==> src/rtl/piso_bit_serializer_pkg.sv <==
// Shared definitions for the parallel-in / serial-out bit serializer.
//   ser_state_e : serializer FSM state encoding
//   CNT_W()     : width of the bit-position counter for a given word width
package ser_pkg;

  typedef enum logic {
    IDLE  = 1'b0,
    SHIFT = 1'b1
  } ser_state_e;

  function automatic int CNT_W(input int width);
    return $clog2(width);
  endfunction

endpackage

==> src/rtl/piso_bit_serializer_if.sv <==
// Word-load handshake and serial output bundle of the bit serializer.
//   data_in    : parallel word offered by the source
//   load_valid : data_in is valid this cycle
//   load_ready : holding register can accept a word this cycle
//   bit_out    : serial data bit
//   bit_valid  : bit_out carries a real bit
//   word_done  : last bit of a word is on bit_out
//   busy       : serializer is shifting or holding a word
// master = word source / serial consumer side, slave = serializer.
interface piso_bit_serializer_if #(
  parameter int WIDTH = 8
);
  logic [WIDTH-1:0] data_in;
  logic             load_valid;
  logic             load_ready;
  logic             bit_out;
  logic             bit_valid;
  logic             word_done;
  logic             busy;

  modport master (
    output data_in, load_valid,
    input  load_ready, bit_out, bit_valid, word_done, busy
  );

  modport slave (
    input  data_in, load_valid,
    output load_ready, bit_out, bit_valid, word_done, busy
  );
endinterface

==> src/rtl/piso_bit_serializer.sv <==
// Parallel-in / serial-out bit serializer with a one-word holding register,
// so consecutive words stream with no idle cycle between them.
//   clk : rising-edge clock
//   rst : synchronous, active-high reset
//   bus : piso_bit_serializer_if.slave (word handshake in, serial bits out)
// Parameters: WIDTH (2..32) bits per word, MSB_FIRST selects bit order.
//
// state | meaning
// IDLE  | no bit on the line; waits for the holding register to fill
// SHIFT | a word is being shifted out, cnt_q = index of the bit showing
module piso_bit_serializer
  import ser_pkg::*;
#(
  parameter int WIDTH     = 8,
  parameter bit MSB_FIRST = 1'b1
) (
  input logic                  clk,
  input logic                  rst,
  piso_bit_serializer_if.slave bus
);

  localparam int            CW   = CNT_W(WIDTH);
  localparam logic [CW-1:0] LAST = CW'(WIDTH - 1);

  ser_state_e       state_q, state_d;
  logic [WIDTH-1:0] hold_q, hold_d;
  logic             hold_valid_q, hold_valid_d;
  logic [WIDTH-1:0] shift_q, shift_d;
  logic [CW-1:0]    cnt_q, cnt_d;
  logic             bit_out_q, bit_out_d;
  logic             bit_valid_q, bit_valid_d;
  logic             reload;

  // Bit that leaves next from a word aligned in the shifter.
  function automatic logic head_bit(input logic [WIDTH-1:0] w);
    return MSB_FIRST ? w[WIDTH-1] : w[0];
  endfunction

  // Drop the bit just sent so the next one moves to the head position.
  function automatic logic [WIDTH-1:0] advance(input logic [WIDTH-1:0] w);
    return MSB_FIRST ? (w << 1) : (w >> 1);
  endfunction

  always_ff @(posedge clk) begin
    if (rst) begin
      state_q      <= IDLE;
      hold_q       <= '0;
      hold_valid_q <= 1'b0;
      shift_q      <= '0;
      cnt_q        <= '0;
      bit_out_q    <= 1'b0;
      bit_valid_q  <= 1'b0;
    end else begin
      state_q      <= state_d;
      hold_q       <= hold_d;
      hold_valid_q <= hold_valid_d;
      shift_q      <= shift_d;
      cnt_q        <= cnt_d;
      bit_out_q    <= bit_out_d;
      bit_valid_q  <= bit_valid_d;
    end
  end

  always_comb begin
    state_d      = state_q;
    hold_d       = hold_q;
    hold_valid_d = hold_valid_q;
    shift_d      = shift_q;
    cnt_d        = cnt_q;
    bit_out_d    = bit_out_q;
    bit_valid_d  = bit_valid_q;
    reload       = 1'b0;

    if (bus.load_valid && !hold_valid_q) begin
      hold_d       = bus.data_in;
      hold_valid_d = 1'b1;
    end

    unique case (state_q)
      IDLE: begin
        bit_valid_d = 1'b0;
        bit_out_d   = 1'b0;
        reload      = hold_valid_q;
      end
      SHIFT: begin
        if (cnt_q != LAST) begin
          // shift_q already has the showing bit removed
          bit_out_d = head_bit(shift_q);
          shift_d   = advance(shift_q);
          cnt_d     = cnt_q + CW'(1);
        end else if (hold_valid_q) begin
          reload = 1'b1;
        end else begin
          bit_valid_d = 1'b0;
          bit_out_d   = 1'b0;
          state_d     = IDLE;
        end
      end
      default: state_d = IDLE;
    endcase

    // Reload needs hold_valid_q=1, so it never coincides with an accept.
    if (reload) begin
      bit_out_d    = head_bit(hold_q);
      shift_d      = advance(hold_q);
      bit_valid_d  = 1'b1;
      cnt_d        = '0;
      hold_valid_d = 1'b0;
      state_d      = SHIFT;
    end
  end

  assign bus.load_ready = !hold_valid_q;
  assign bus.bit_out    = bit_out_q;
  assign bus.bit_valid  = bit_valid_q;
  assign bus.word_done  = bit_valid_q && (cnt_q == LAST);
  assign bus.busy       = bit_valid_q || hold_valid_q;

endmodule

==> src/flat_wrapper.sv <==
// flat-port wrapper written by rule: the top's interface ports become plain ports
module piso_bit_serializer_flat import ser_pkg::*;
#(
  parameter int WIDTH     = 8,
  parameter bit MSB_FIRST = 1'b1
)
  (clk, rst, bus_data_in, bus_load_valid, bus_load_ready, bus_bit_out, bus_bit_valid, bus_word_done, bus_busy);
  piso_bit_serializer_if #(.WIDTH(WIDTH)) bus_i ();
  input logic clk;
  input logic rst;
  input wire logic [$bits(bus_i.data_in)-1:0] bus_data_in;
  input wire logic [$bits(bus_i.load_valid)-1:0] bus_load_valid;
  output wire logic [$bits(bus_i.load_ready)-1:0] bus_load_ready;
  output wire logic [$bits(bus_i.bit_out)-1:0] bus_bit_out;
  output wire logic [$bits(bus_i.bit_valid)-1:0] bus_bit_valid;
  output wire logic [$bits(bus_i.word_done)-1:0] bus_word_done;
  output wire logic [$bits(bus_i.busy)-1:0] bus_busy;
  assign bus_i.data_in = bus_data_in;
  assign bus_i.load_valid = bus_load_valid;
  assign bus_load_ready = bus_i.load_ready;
  assign bus_bit_out = bus_i.bit_out;
  assign bus_bit_valid = bus_i.bit_valid;
  assign bus_word_done = bus_i.word_done;
  assign bus_busy = bus_i.busy;
  piso_bit_serializer #(.WIDTH(WIDTH), .MSB_FIRST(MSB_FIRST)) u_core (.clk(clk), .rst(rst), .bus(bus_i));
endmodule
==> config.mk <==
export PLATFORM = ihp-sg13g2
export DESIGN_NAME = piso_bit_serializer_flat
export DESIGN_NICKNAME = d
export VERILOG_FILES = /design/src/rtl/piso_bit_serializer_pkg.sv /design/src/rtl/piso_bit_serializer_if.sv /design/src/rtl/piso_bit_serializer.sv /design/src/flat_wrapper.sv
export SDC_FILE = /design/constraint.sdc
export NUM_CORES = 1
export LEC_CHECK = 0
export BUFFER_PORTS_ARGS = -buffer_cell sg13g2_buf_2
export CAP_MARGIN = 20
export CORE_ASPECT_RATIO = 0.9
export CORE_MARGIN = 20
export CORE_UTILIZATION = 35
export CTS_CLUSTER_SIZE = 5
export DETAILED_ROUTE_END_ITERATION = 7
export REMOVE_ABC_BUFFERS = 1
export SETUP_SLACK_MARGIN = 0.5
export SLEW_MARGIN = 5
export SYNTH_ARGS = -nofsm -noshare
export SYNTH_HDL_FRONTEND = slang
export SYNTH_SLANG_ARGS = --single-unit
==> constraint.sdc <==
create_clock -name clk -period 0.8 [get_ports clk]
set_input_delay 0.16 -clock clk [delete_from_list [all_inputs] [get_ports clk]]
set_output_delay 0.16 -clock clk [all_outputs]
set_load 0.02 [all_outputs]
Yosys cells after proc, flatten, opt, wreduce, memory -nomap -nowiden
Index checks and enable logic that the tools add are counted.
Word-level totals
  flip-flop bits (word level): 22
  logic and storage cells: 40
Cells by class
  $add $sub $neg: 1
  reduce and logical (&&, ||, !) cells: 10
  bitwise gates (word level): 1
  equality and inequality tests: 5
  mux-type cells: 16
Operators with widths (number)
  8-bit two-way mux: 3
  1-bit two-way mux: 10
  3-bit != test, second input constant: 3
  1-bit one-hot mux with 2 select lines: 3
  2-bit AND reduction: 3
  4-bit != test, second input constant: 1
  2-bit nonzero test: 2
  3-bit by 1-bit adder with 3-bit output, second input constant: 1
  3-bit equality test, second input constant: 1
  1-bit logical AND: 2
  2-bit OR reduction: 1
  1-bit zero test: 1
  1-bit logical OR: 1
  1-bit NOT: 1

Longest topological paths before layout
Gate-level depths: netlist of run 1.
  depth after elaboration: 5
  mapped depth: 5
  mapped depth without buffers: 3

Least setup slack after synthesis of run 1
Ideal clock, no wire load.
  path kind: reg-to-output
  start point: register u_core.cnt_q[1]
  end point: output port bus_word_done
  data arrival time: 0.631 ns
  required time: 0.640 ns
  path slack: 0.009 ns
  path buffers: 2
  stages on the path, launching flop included: 5
  cells stage by stage: dfrbpq_1 > nand3_1 > buf_4 > buf_8 > nor2_1
On the way
  longest elaborated chain between the ends: 2
Ends and longest elaborated chain
  start: declaration: RTL line piso_bit_serializer.sv:29  | logic [CW-1:0] cnt_q, cnt_d;
  start signal: assignment: RTL line piso_bit_serializer.sv:58  | cnt_q <= cnt_d;
  3-bit equality test: RTL line piso_bit_serializer.sv:116  | assign bus.word_done = bit_valid_q && (cnt_q == LAST);
  1-bit logical AND: RTL line piso_bit_serializer.sv:116
  end: declaration: RTL line flat_wrapper.sv:16  | output wire logic [$bits(bus_i.word_done)-1:0] bus_word_done;
No other way between the ends.

Final worst setup path of run 1
Same ends and word-level chain as after synthesis.

==> qor.csv, run 1 <==
metric,value,unit
pins over their fanout limit,0,
Comb pwr share,13.6,%
clk_skew,0.00352,ns
IO Pins,16,
total power,2.36,mW
Hold Crit Class,primary input to register,
Peak VDD IR,27.3,mV
largest net degree at the start of global routing,9,
clock period minus worst slack,0.911,ns
root buffer cell,buf_4,
clock share of power,20.2,%
critical-path maximum fanout,2,
final setup fails,12,
Horiz. Die Dim,121,µm
RSZ-0062 raised after global routing,true,
Setup CP Type,register to output port,
die area,0.0137,mm²
kind of end point of the critical path,output port,
final hold vios,0,
Placed Instances,171,
DP HPWL,2.70,mm
status,finished with violations,
pre-CTS WS,-0.0488,ns
CTS tree,done,
gr ovfl total,0,
Synth area leaders,"dfrbpq_1, nand2_1, nand2b_1, a21oi_1, a221oi_1",
#FFs+latches synth,22,
most frequent cells in the layout,"tiehi, dfrbpq_1, nand2_2, buf_2, buf_8",
Synth warnings,1,
RePlAce Congestion,0.517,
H-tree Lvls,2,
clk buf depth,2,
fmax,1100,MHz
max_cap viols,0,
CP top delay family,buffers and inverters,
power density over cell area,772,mW/mm²
switch share,16.9,%
critical path required time,0.64,ns
initial antenna violation count,0,
critical-path cell list,nand3_1 > buf_4 > nor2_2 > buf_2,
Iteration-0 DRC Markers,54,
fin. max-slew vios,0,
WL/cell,20.1,µm
register area share after synthesis,52.0,%
Metal3 wire len,1.66,mm
Post-Route WL,3.88,mm
Vias/cell,5.19,
layout cell share with drive strength beyond 1,42.0,%
"area leader, netlist",dfrbpq_1,
Antenna Nets Post-Route,0,
core region area,0.00549,mm²
post-synth top area share,52.0,%
n_diodes,0,
Max Used Layer,Metal4,
P_int,1.96,mW
Num CTS Buffers,5,
# Taps,0,
Layout Cells excl Fill,193,
LEAKAGE,173,nW
worst relative slew slack,92.9,%
DRC,0,
critical path's largest stage delay,0.19,ns
crit path launch type,register,
number of unique standard cell types used by synthesis,25,
critical path data arrival time,0.75,ns
Fin Hold WS,0.137,ns
Critical-path top delay cell,dfrbpq_1,
Crit path buffers/inverters,2,
syn_area_per_cell,16.7,µm²
All-Layer GR Usage,4.16,%
DR vias,1002,
Synth-to-Final Area Change,47.5,%
Final WS setup,-0.111,ns
vias in the first global route,1061,
Initial Utilization,37.8,%
Hold Buf Count CTS,0,
Seq pwr share,66.2,%
Die Ht,113,µm
clock sinks,22,
Worst-Skew Late Latency,0.19,ns
Mapped Cells,124,
post-layout util,55.7,%
global-route wire length before repair,6.24,mm
"most common cell after layout, fill and taps aside",tiehi,
P_sw,0.399,mW
synthesized area,0.00207,mm²
num rows,18,
violated checks,setup timing,
Final Net Count,204,
FILL cells,315,
PortBufs,15,
wire length on Metal2,2.14,mm
Pre-antenna DRT Iters,4,
Metal4 wire len,73,µm
fin crit share,114,%
clk slew on worst S/H paths,0.04,ns
Tightest Pin Transition,0.177,ns
==> cells by family after synthesis <==
| logic type | after synthesis | share of synthesized area, % |
|---|---|---|
| AOI/OAI and AO/OA | 22 | 11.5 |
| and+or+nand+nor | 64 | 26.9 |
| buffers and inverters | 13 | 7.53 |
| other | 1 | 0.350 |
| DFF | 22 | 52.0 |
| muxes | 2 | 1.75 |
==> worst reg2reg max path, stage delays in order (launching register included) <==
cell	delay, ns
dfrbpq_1	0.19
nand3_1	0.12
buf_4	0.11
buf_2	0.10
a221oi_1	0.15
nand2b_1	0.10
==> layer usage <==
metal	vias up	track usage, %
Metal2	431	10.5
Metal5	-	0
Metal1	558	-
Metal4	0	0
Metal3	13	6.59
==> through the flow <==
step | setup TNS (ns) | instance area, µm²
after global routing | -1.83 | 3060
after CTS | -0.836 | 2870
after floorplan | -2.37 | 2100
final | -0.730 | 3060
after global placement | -0.0325 | 2450
after detailed placement | -0.164 | 2450
==> synthesized netlist by cell type (all sizes together) <==
library cell and n:
nor2 3, a21o 1, nor3 1, nand3 3, inv 5, a21oi 13
nand4 8, and3 1, nor2b 2, a221oi 6, nand2b 16, nand3b 1
nand2 29, dfrbpq 22, a22oi 1, o21ai 1, tiehi 1, buf 8
mux2 2
==> flip-flops by register name, indices dropped and copies added, names as in the netlist <==
signal,cells
u_core.state_q,1
u_core.shift_q,7
u_core.cnt_q,3
u_core.bus.bit_valid,1
u_core.hold_valid_q,1
u_core.bus.bit_out,1
u_core.hold_q,8
==> power by group through the flow <==
stage	sequential [mW]	combinational (mW)	clock (mW)
floorplan	1.59	0.0808	0
global placement	1.58	0.187	0
detailed placement	1.58	0.192	0
CTS	1.56	0.268	0.498
global route	1.56	0.346	0.538
finish	1.56	0.322	0.476
==> timing repair <==
action                                  4_1_cts  5_1_grt
endpoints found under the setup margin       27       27
pin swaps                                    14       14
resized for setup                            37       25
setup buffers                                10        5
==> final cells by class <==
class,instances,area [µm²],share of cell area [%]
tie cells,22,160,5.22
flip-flops and latches,22,1080,35.4
multi-input cells,88,962,31.5
repair buffers,49,728,23.8
inverters,5,41.7,1.36
clock inverters,2,10.9,0.356
clock buffers,5,72.6,2.37
==> final timing paths <==
kind                  endpoint  depth (start not counted)        startpoint  slack (ns)
min           u_core.hold_q[2]                          3    bus_data_in[2]        0.14
min reg2reg   u_core.hold_q[7]                          2  u_core.hold_q[7]        0.30
max              bus_word_done                          4   u_core.cnt_q[1]       -0.11
max reg2reg  u_core.shift_q[2]                          5   u_core.cnt_q[1]       -0.09
Power figures use the tool's default switching activity.
==> run 2, diff against run 1 <==
--- a/config.mk
+++ b/config.mk
@@ -14,6 +14,7 @@
 export DETAILED_ROUTE_END_ITERATION = 7
 export REMOVE_ABC_BUFFERS = 1
 export SETUP_SLACK_MARGIN = 0.5
+export SKIP_CTS_REPAIR_TIMING = 1
 export SLEW_MARGIN = 5
 export SYNTH_ARGS = -nofsm -noshare
 export SYNTH_HDL_FRONTEND = slang
==> qor.csv, run 2 (synthesis gave the netlist of run 1 again) <==
metric,value,unit,change
vias in the first global route,1020,,-3.9%
fin crit share,114,%,about the same
crit path launch type,register,,
wire length on Metal2,1.99,mm,-7.1%
Vias/cell,5.22,,+0.46%
largest net degree at the start of global routing,9,,unchanged
r2r startpoint,u_core.cnt_q[2],,
power density over cell area,799,mW/mm²,+3.5%
Synth-to-Final Area Change,39.9,%,
Final Instance Area,0.00290,mm²,-5.2%
"Endpoint, Worst Hold",u_core.hold_q[4],,
critical path required time,0.64,ns,about the same
Placed Instances,171,,unchanged
Initial Utilization,37.8,%,unchanged
Worst Hold Depth,3,,unchanged
CTS tree,done,,
Tightest Pin Transition,0.183,ns,+0.00570 ns
register area,0.00108,mm²,-0.17%
All-Layer GR Usage,3.84,%,-0.33 points
Horiz. Die Dim,121,µm,unchanged
Final Net Count,201,,-1.5%
Pre-antenna DRT Iters,4,,unchanged
num rows,18,,unchanged
Setup CP Type,register to output port,,
max reg flops,8,,unchanged
Iteration-0 DRC Markers,32,,-41%
DRC,0,,unchanged
Reg2Reg Setup Slack,-0.08,ns,about the same
Metal3 wire len,1.59,mm,-4.1%
WL/cell,19.0,µm,-5.4%
DR vias,991,,-1.1%
gr ovfl total,0,,unchanged
pins over their fanout limit,0,,unchanged
RePlAce Congestion,0.517,,unchanged
clock sinks,22,,unchanged
global-route wire length before repair,5.80,mm,-7.1%
min-delay src,bus_data_in[4],,
clk buf depth,2,,unchanged
clock period minus worst slack,0.912,ns,+0.000626 ns
"Most flops, register",u_core.hold_q,,
H-tree Lvls,2,,unchanged
Hold Crit Class,primary input to register,,
IO Pins,16,,unchanged
initial antenna violation count,0,,unchanged
Worst-Skew Late Latency,0.19,ns,about the same
DP HPWL,2.70,mm,unchanged
status,finished with violations,,
fin. max-slew vios,0,,unchanged
clk slew on worst S/H paths,0.04,ns,about the same
"most common cell after layout, fill and taps aside",tiehi,,
critical-path maximum fanout,3,,+1
placed instance area,0.00245,mm²,unchanged
total power,2.32,mW,-1.9%
Layout Cells excl Fill,190,,-1.6%
fmax,1100,MHz,about the same
layout cell share with drive strength beyond 1,33.2,%,-8.8 points
Die Ht,113,µm,unchanged
# Taps,0,,unchanged
Num CTS Buffers,5,,unchanged
Final TNS setup,-0.534,ns,+0.196 ns
final setup fails,10,,-2
Metal4 wire len,28,µm,-62%
Max Used Layer,Metal4,,
LEAKAGE,179,nW,+3.7%
Register-to-Register Path Depth,5,,unchanged
n_diodes,0,,unchanged
Largest regs,"u_core.hold_q: 8 flops, u_core.shift_q: 7 flops, u_core.cnt_q: 3 flops",,
worst relative slew slack,92.7,%,-0.23 points
root buffer cell,buf_4,,
area of the multi-input gates,922,µm²,-4.2%
Peak VDD IR,28.0,mV,+2.6%
most frequent cells in the layout,"tiehi, dfrbpq_1, nand2_1",,
die area,0.0137,mm²,unchanged
clk_skew,0.00279,ns,-0.000733 ns
RSZ-0062 raised after global routing,true,,
FILL cells,322,,+2.2%
critical path data arrival time,0.75,ns,about the same
Antenna Nets Post-Route,0,,unchanged
kind of end point of the critical path,output port,,
PortBufs,15,,unchanged
max_cap viols,0,,unchanged
final hold vios,0,,unchanged
Final WS setup,-0.112,ns,-0.000626 ns
terminus of the critical flop-to-flop path,u_core.shift_q[2],,
violated checks,setup timing,,
core region area,0.00549,mm²,unchanged
Post-Route WL,3.61,mm,-6.9%
-- run 2: report_power, final --
group	switching (mW)	total (mW)	internal, mW
sequential	0.0201	1.56	1.54
clock	0.235	0.473	0.238
combinational	0.128	0.282	0.154
-- run 2: through the flow --
step,setup slack (ns),util [%],hold slack (ns)
floorplan,-0.238,-,0.213
global placement,-0.0225,44.7,0.291
detailed placement,-0.0488,44.7,0.293
CTS,-0.196,46.2,0.130
global route,-0.186,52.8,0.142
finish,-0.112,52.8,0.145
-- run 2: worst max-delay path, stage by stage, from the launching register on --
cell and delay [ns]:
dfrbpq_1 0.19, nand3_1 0.12, buf_4 0.11, nor2_2 0.04, buf_2 0.10
-- run 2: worst max-delay path by stage --
stage                              from           endpoint  slack, ns  cells after the start
floorplan               u_core.cnt_q[1]      bus_word_done      -0.24                      2
global placement        u_core.cnt_q[1]  u_core.shift_q[3]      -0.02                      4
detailed placement      u_core.cnt_q[1]  u_core.shift_q[3]      -0.05                      4
CTS                 u_core.hold_valid_q           bus_busy      -0.20                      4
global route            u_core.cnt_q[2]      bus_word_done      -0.19                      4
finish                  u_core.cnt_q[2]      bus_word_done      -0.11                      4
-- run 2: area by class of cell --
class	instances	share of cell area, %
timing repair buffer	46	21.1
clock buffer	5	2.50
sequential	22	37.3
tie	22	5.51
inverter	5	1.44
multi-input combinational	88	31.8
clock inverter	2	0.375
-- run 2: per-layer routing --
layer / vias to the layer above / global-route usage, %
Metal5: - / 0
Metal4: 0 / 0
Metal3: 8 / 6.35
Metal2: 429 / 9.33
Metal1: 554 / -
==> run 3, diff against run 2 <==
--- a/config.mk
+++ b/config.mk
@@ -5,10 +5,10 @@
 export SDC_FILE = /design/constraint.sdc
 export NUM_CORES = 1
 export LEC_CHECK = 0
-export BUFFER_PORTS_ARGS = -buffer_cell sg13g2_buf_2
+export BUFFER_PORTS_ARGS = -buffer_cell sg13g2_buf_1
 export CAP_MARGIN = 20
 export CORE_ASPECT_RATIO = 0.9
-export CORE_MARGIN = 20
+export CORE_MARGIN = 22
 export CORE_UTILIZATION = 35
 export CTS_CLUSTER_SIZE = 5
 export DETAILED_ROUTE_END_ITERATION = 7
==> qor.csv, run 3 (synthesis gave the netlist of run 1 again) <==
metric,value,unit,change
status,finished with violations,,
violated checks,setup timing,,
die area,0.0146,mm²,+7.0%
most frequent cells in the layout,"buf_1, tiehi, dfrbpq_1",,
fmax,1050,MHz,-4.1%
FILL cells,352,,+9.3%
critical path data arrival time,0.79,ns,+0.04 ns
layout cell share with drive strength beyond 1,30.6,%,-2.6 points
Largest regs,"u_core.hold_q: 8 flops, u_core.shift_q: 7 flops, u_core.cnt_q: 3 flops",,
Pre-antenna DRT Iters,4,,unchanged
H-tree Lvls,2,,unchanged
Metal4 wire len,17,µm,-39%
IO Pins,16,,unchanged
placed instance area,0.00240,mm²,-2.1%
worst relative slew slack,91.7,%,-1.1 points
RePlAce Congestion,0.503,,-2.6%
Final TNS setup,-0.847,ns,-0.313 ns
clock sinks,22,,unchanged
post-layout util,49.7,%,-3.1 points
Synth-to-Final Area Change,39.0,%,
pins over their fanout limit,0,,unchanged
critical path required time,0.64,ns,about the same
vias in the first global route,1009,,-1.1%
Vias/cell,5.06,,-2.9%
Horiz. Die Dim,125,µm,+3.3%
clk_skew,0.00400,ns,+0.00121 ns
LEAKAGE,197,nW,+10%
Initial Utilization,35.8,%,-2.0 points
PortBufs,15,,unchanged
power density over cell area,801,mW/mm²,+0.21%
n_diodes,0,,unchanged
fin crit share,119,%,+4.8 points
All-Layer GR Usage,3.31,%,-0.53 points
Final Instance Area,0.00288,mm²,-0.69%
Fin Hold WS,0.144,ns,-0.000193 ns
Iteration-0 DRC Markers,38,,+19%
num rows,19,,+1
max reg flops,8,,unchanged
DR vias,977,,-1.4%
Setup CP Type,register to output port,,
Final WS setup,-0.151,ns,-0.0386 ns
RSZ-0062 raised after global routing,true,,
register area,0.00109,mm²,+0.50%
Metal3 wire len,1.58,mm,-0.69%
# Taps,0,,unchanged
final setup fails,12,,+2
Peak VDD IR,22.6,mV,-19%
CTS tree,done,,
DRC,0,,unchanged
Antenna Nets Post-Route,0,,unchanged
DP HPWL,2.68,mm,-0.57%
crit path launch type,register,,
clk slew on worst S/H paths,0.04,ns,about the same
root buffer cell,buf_4,,
Hold Crit Class,primary input to register,,
Worst-Skew Late Latency,0.19,ns,about the same
final hold vios,0,,unchanged
initial antenna violation count,0,,unchanged
"Most flops, register",u_core.hold_q,,
critical-path maximum fanout,4,,+1
total power,2.31,mW,-0.48%
wire length on Metal2,1.99,mm,+0.15%
Post-Route WL,3.59,mm,-0.50%
global-route wire length before repair,5.54,mm,-4.3%
kind of end point of the critical path,output port,,
WL/cell,18.6,µm,-2.0%
Num CTS Buffers,5,,unchanged
Max Used Layer,Metal4,,
clock period minus worst slack,0.951,ns,+0.0386 ns
max_cap viols,0,,unchanged
Die Ht,117,µm,+3.5%
Final Net Count,204,,+1.5%
clk buf depth,2,,unchanged
area of the multi-input gates,936,µm²,+1.6%
Tightest Pin Transition,0.209,ns,+0.0265 ns
core region area,0.00579,mm²,+5.6%
fin. max-slew vios,0,,unchanged
gr ovfl total,0,,unchanged
largest net degree at the start of global routing,9,,unchanged
"most common cell after layout, fill and taps aside",buf_1,,
==> run 3: worst max-delay path, stage by stage, from the launching register on <==
cell and delay (ns):
dfrbpq_2 0.20, nand3_1 0.13, buf_2 0.13, nor2_2 0.05, buf_2 0.10
==> run 3: where the power goes <==
group	internal [mW]	switching, mW
Clock	0.238	0.238
Combinational	0.137	0.125
Sequential	1.54	0.0239
==> run 3: layer usage <==
layer	track usage, %	up-vias
Metal3	5.66	6
Metal2	7.81	414
Metal5	0	-
Metal1	-	557
Metal4	0	0
==> run 3: worst paths after layout <==
kind	to	start	depth (start not counted)	slack, ns
setup / recovery	bus_word_done	u_core.cnt_q[2]	4	-0.15
hold / removal	u_core.hold_q[0]	bus_data_in[0]	3	0.14
setup reg to reg	u_core.shift_q[5]	u_core.cnt_q[2]	5	-0.11
hold reg to reg	u_core.hold_q[2]	u_core.hold_q[2]	2	0.30
==> run 3: cell type report <==
type                       count  share of cell area [%]
multi-input combinational     88                    32.5
sequential                    22                    37.7
timing repair buffer          49                    19.8
tie                           22                    5.55
inverter                       5                    1.45
clock buffer                   5                    2.52
clock inverter                 2                   0.378
==> run 3: through the flow <==
step / setup WS, ns / cells
floorplan: -0.238 / 137
global placement: -0.0396 / 174
detailed placement: -0.0795 / 174
CTS: -0.272 / 181
global route: -0.217 / 193
finish: -0.151 / 193
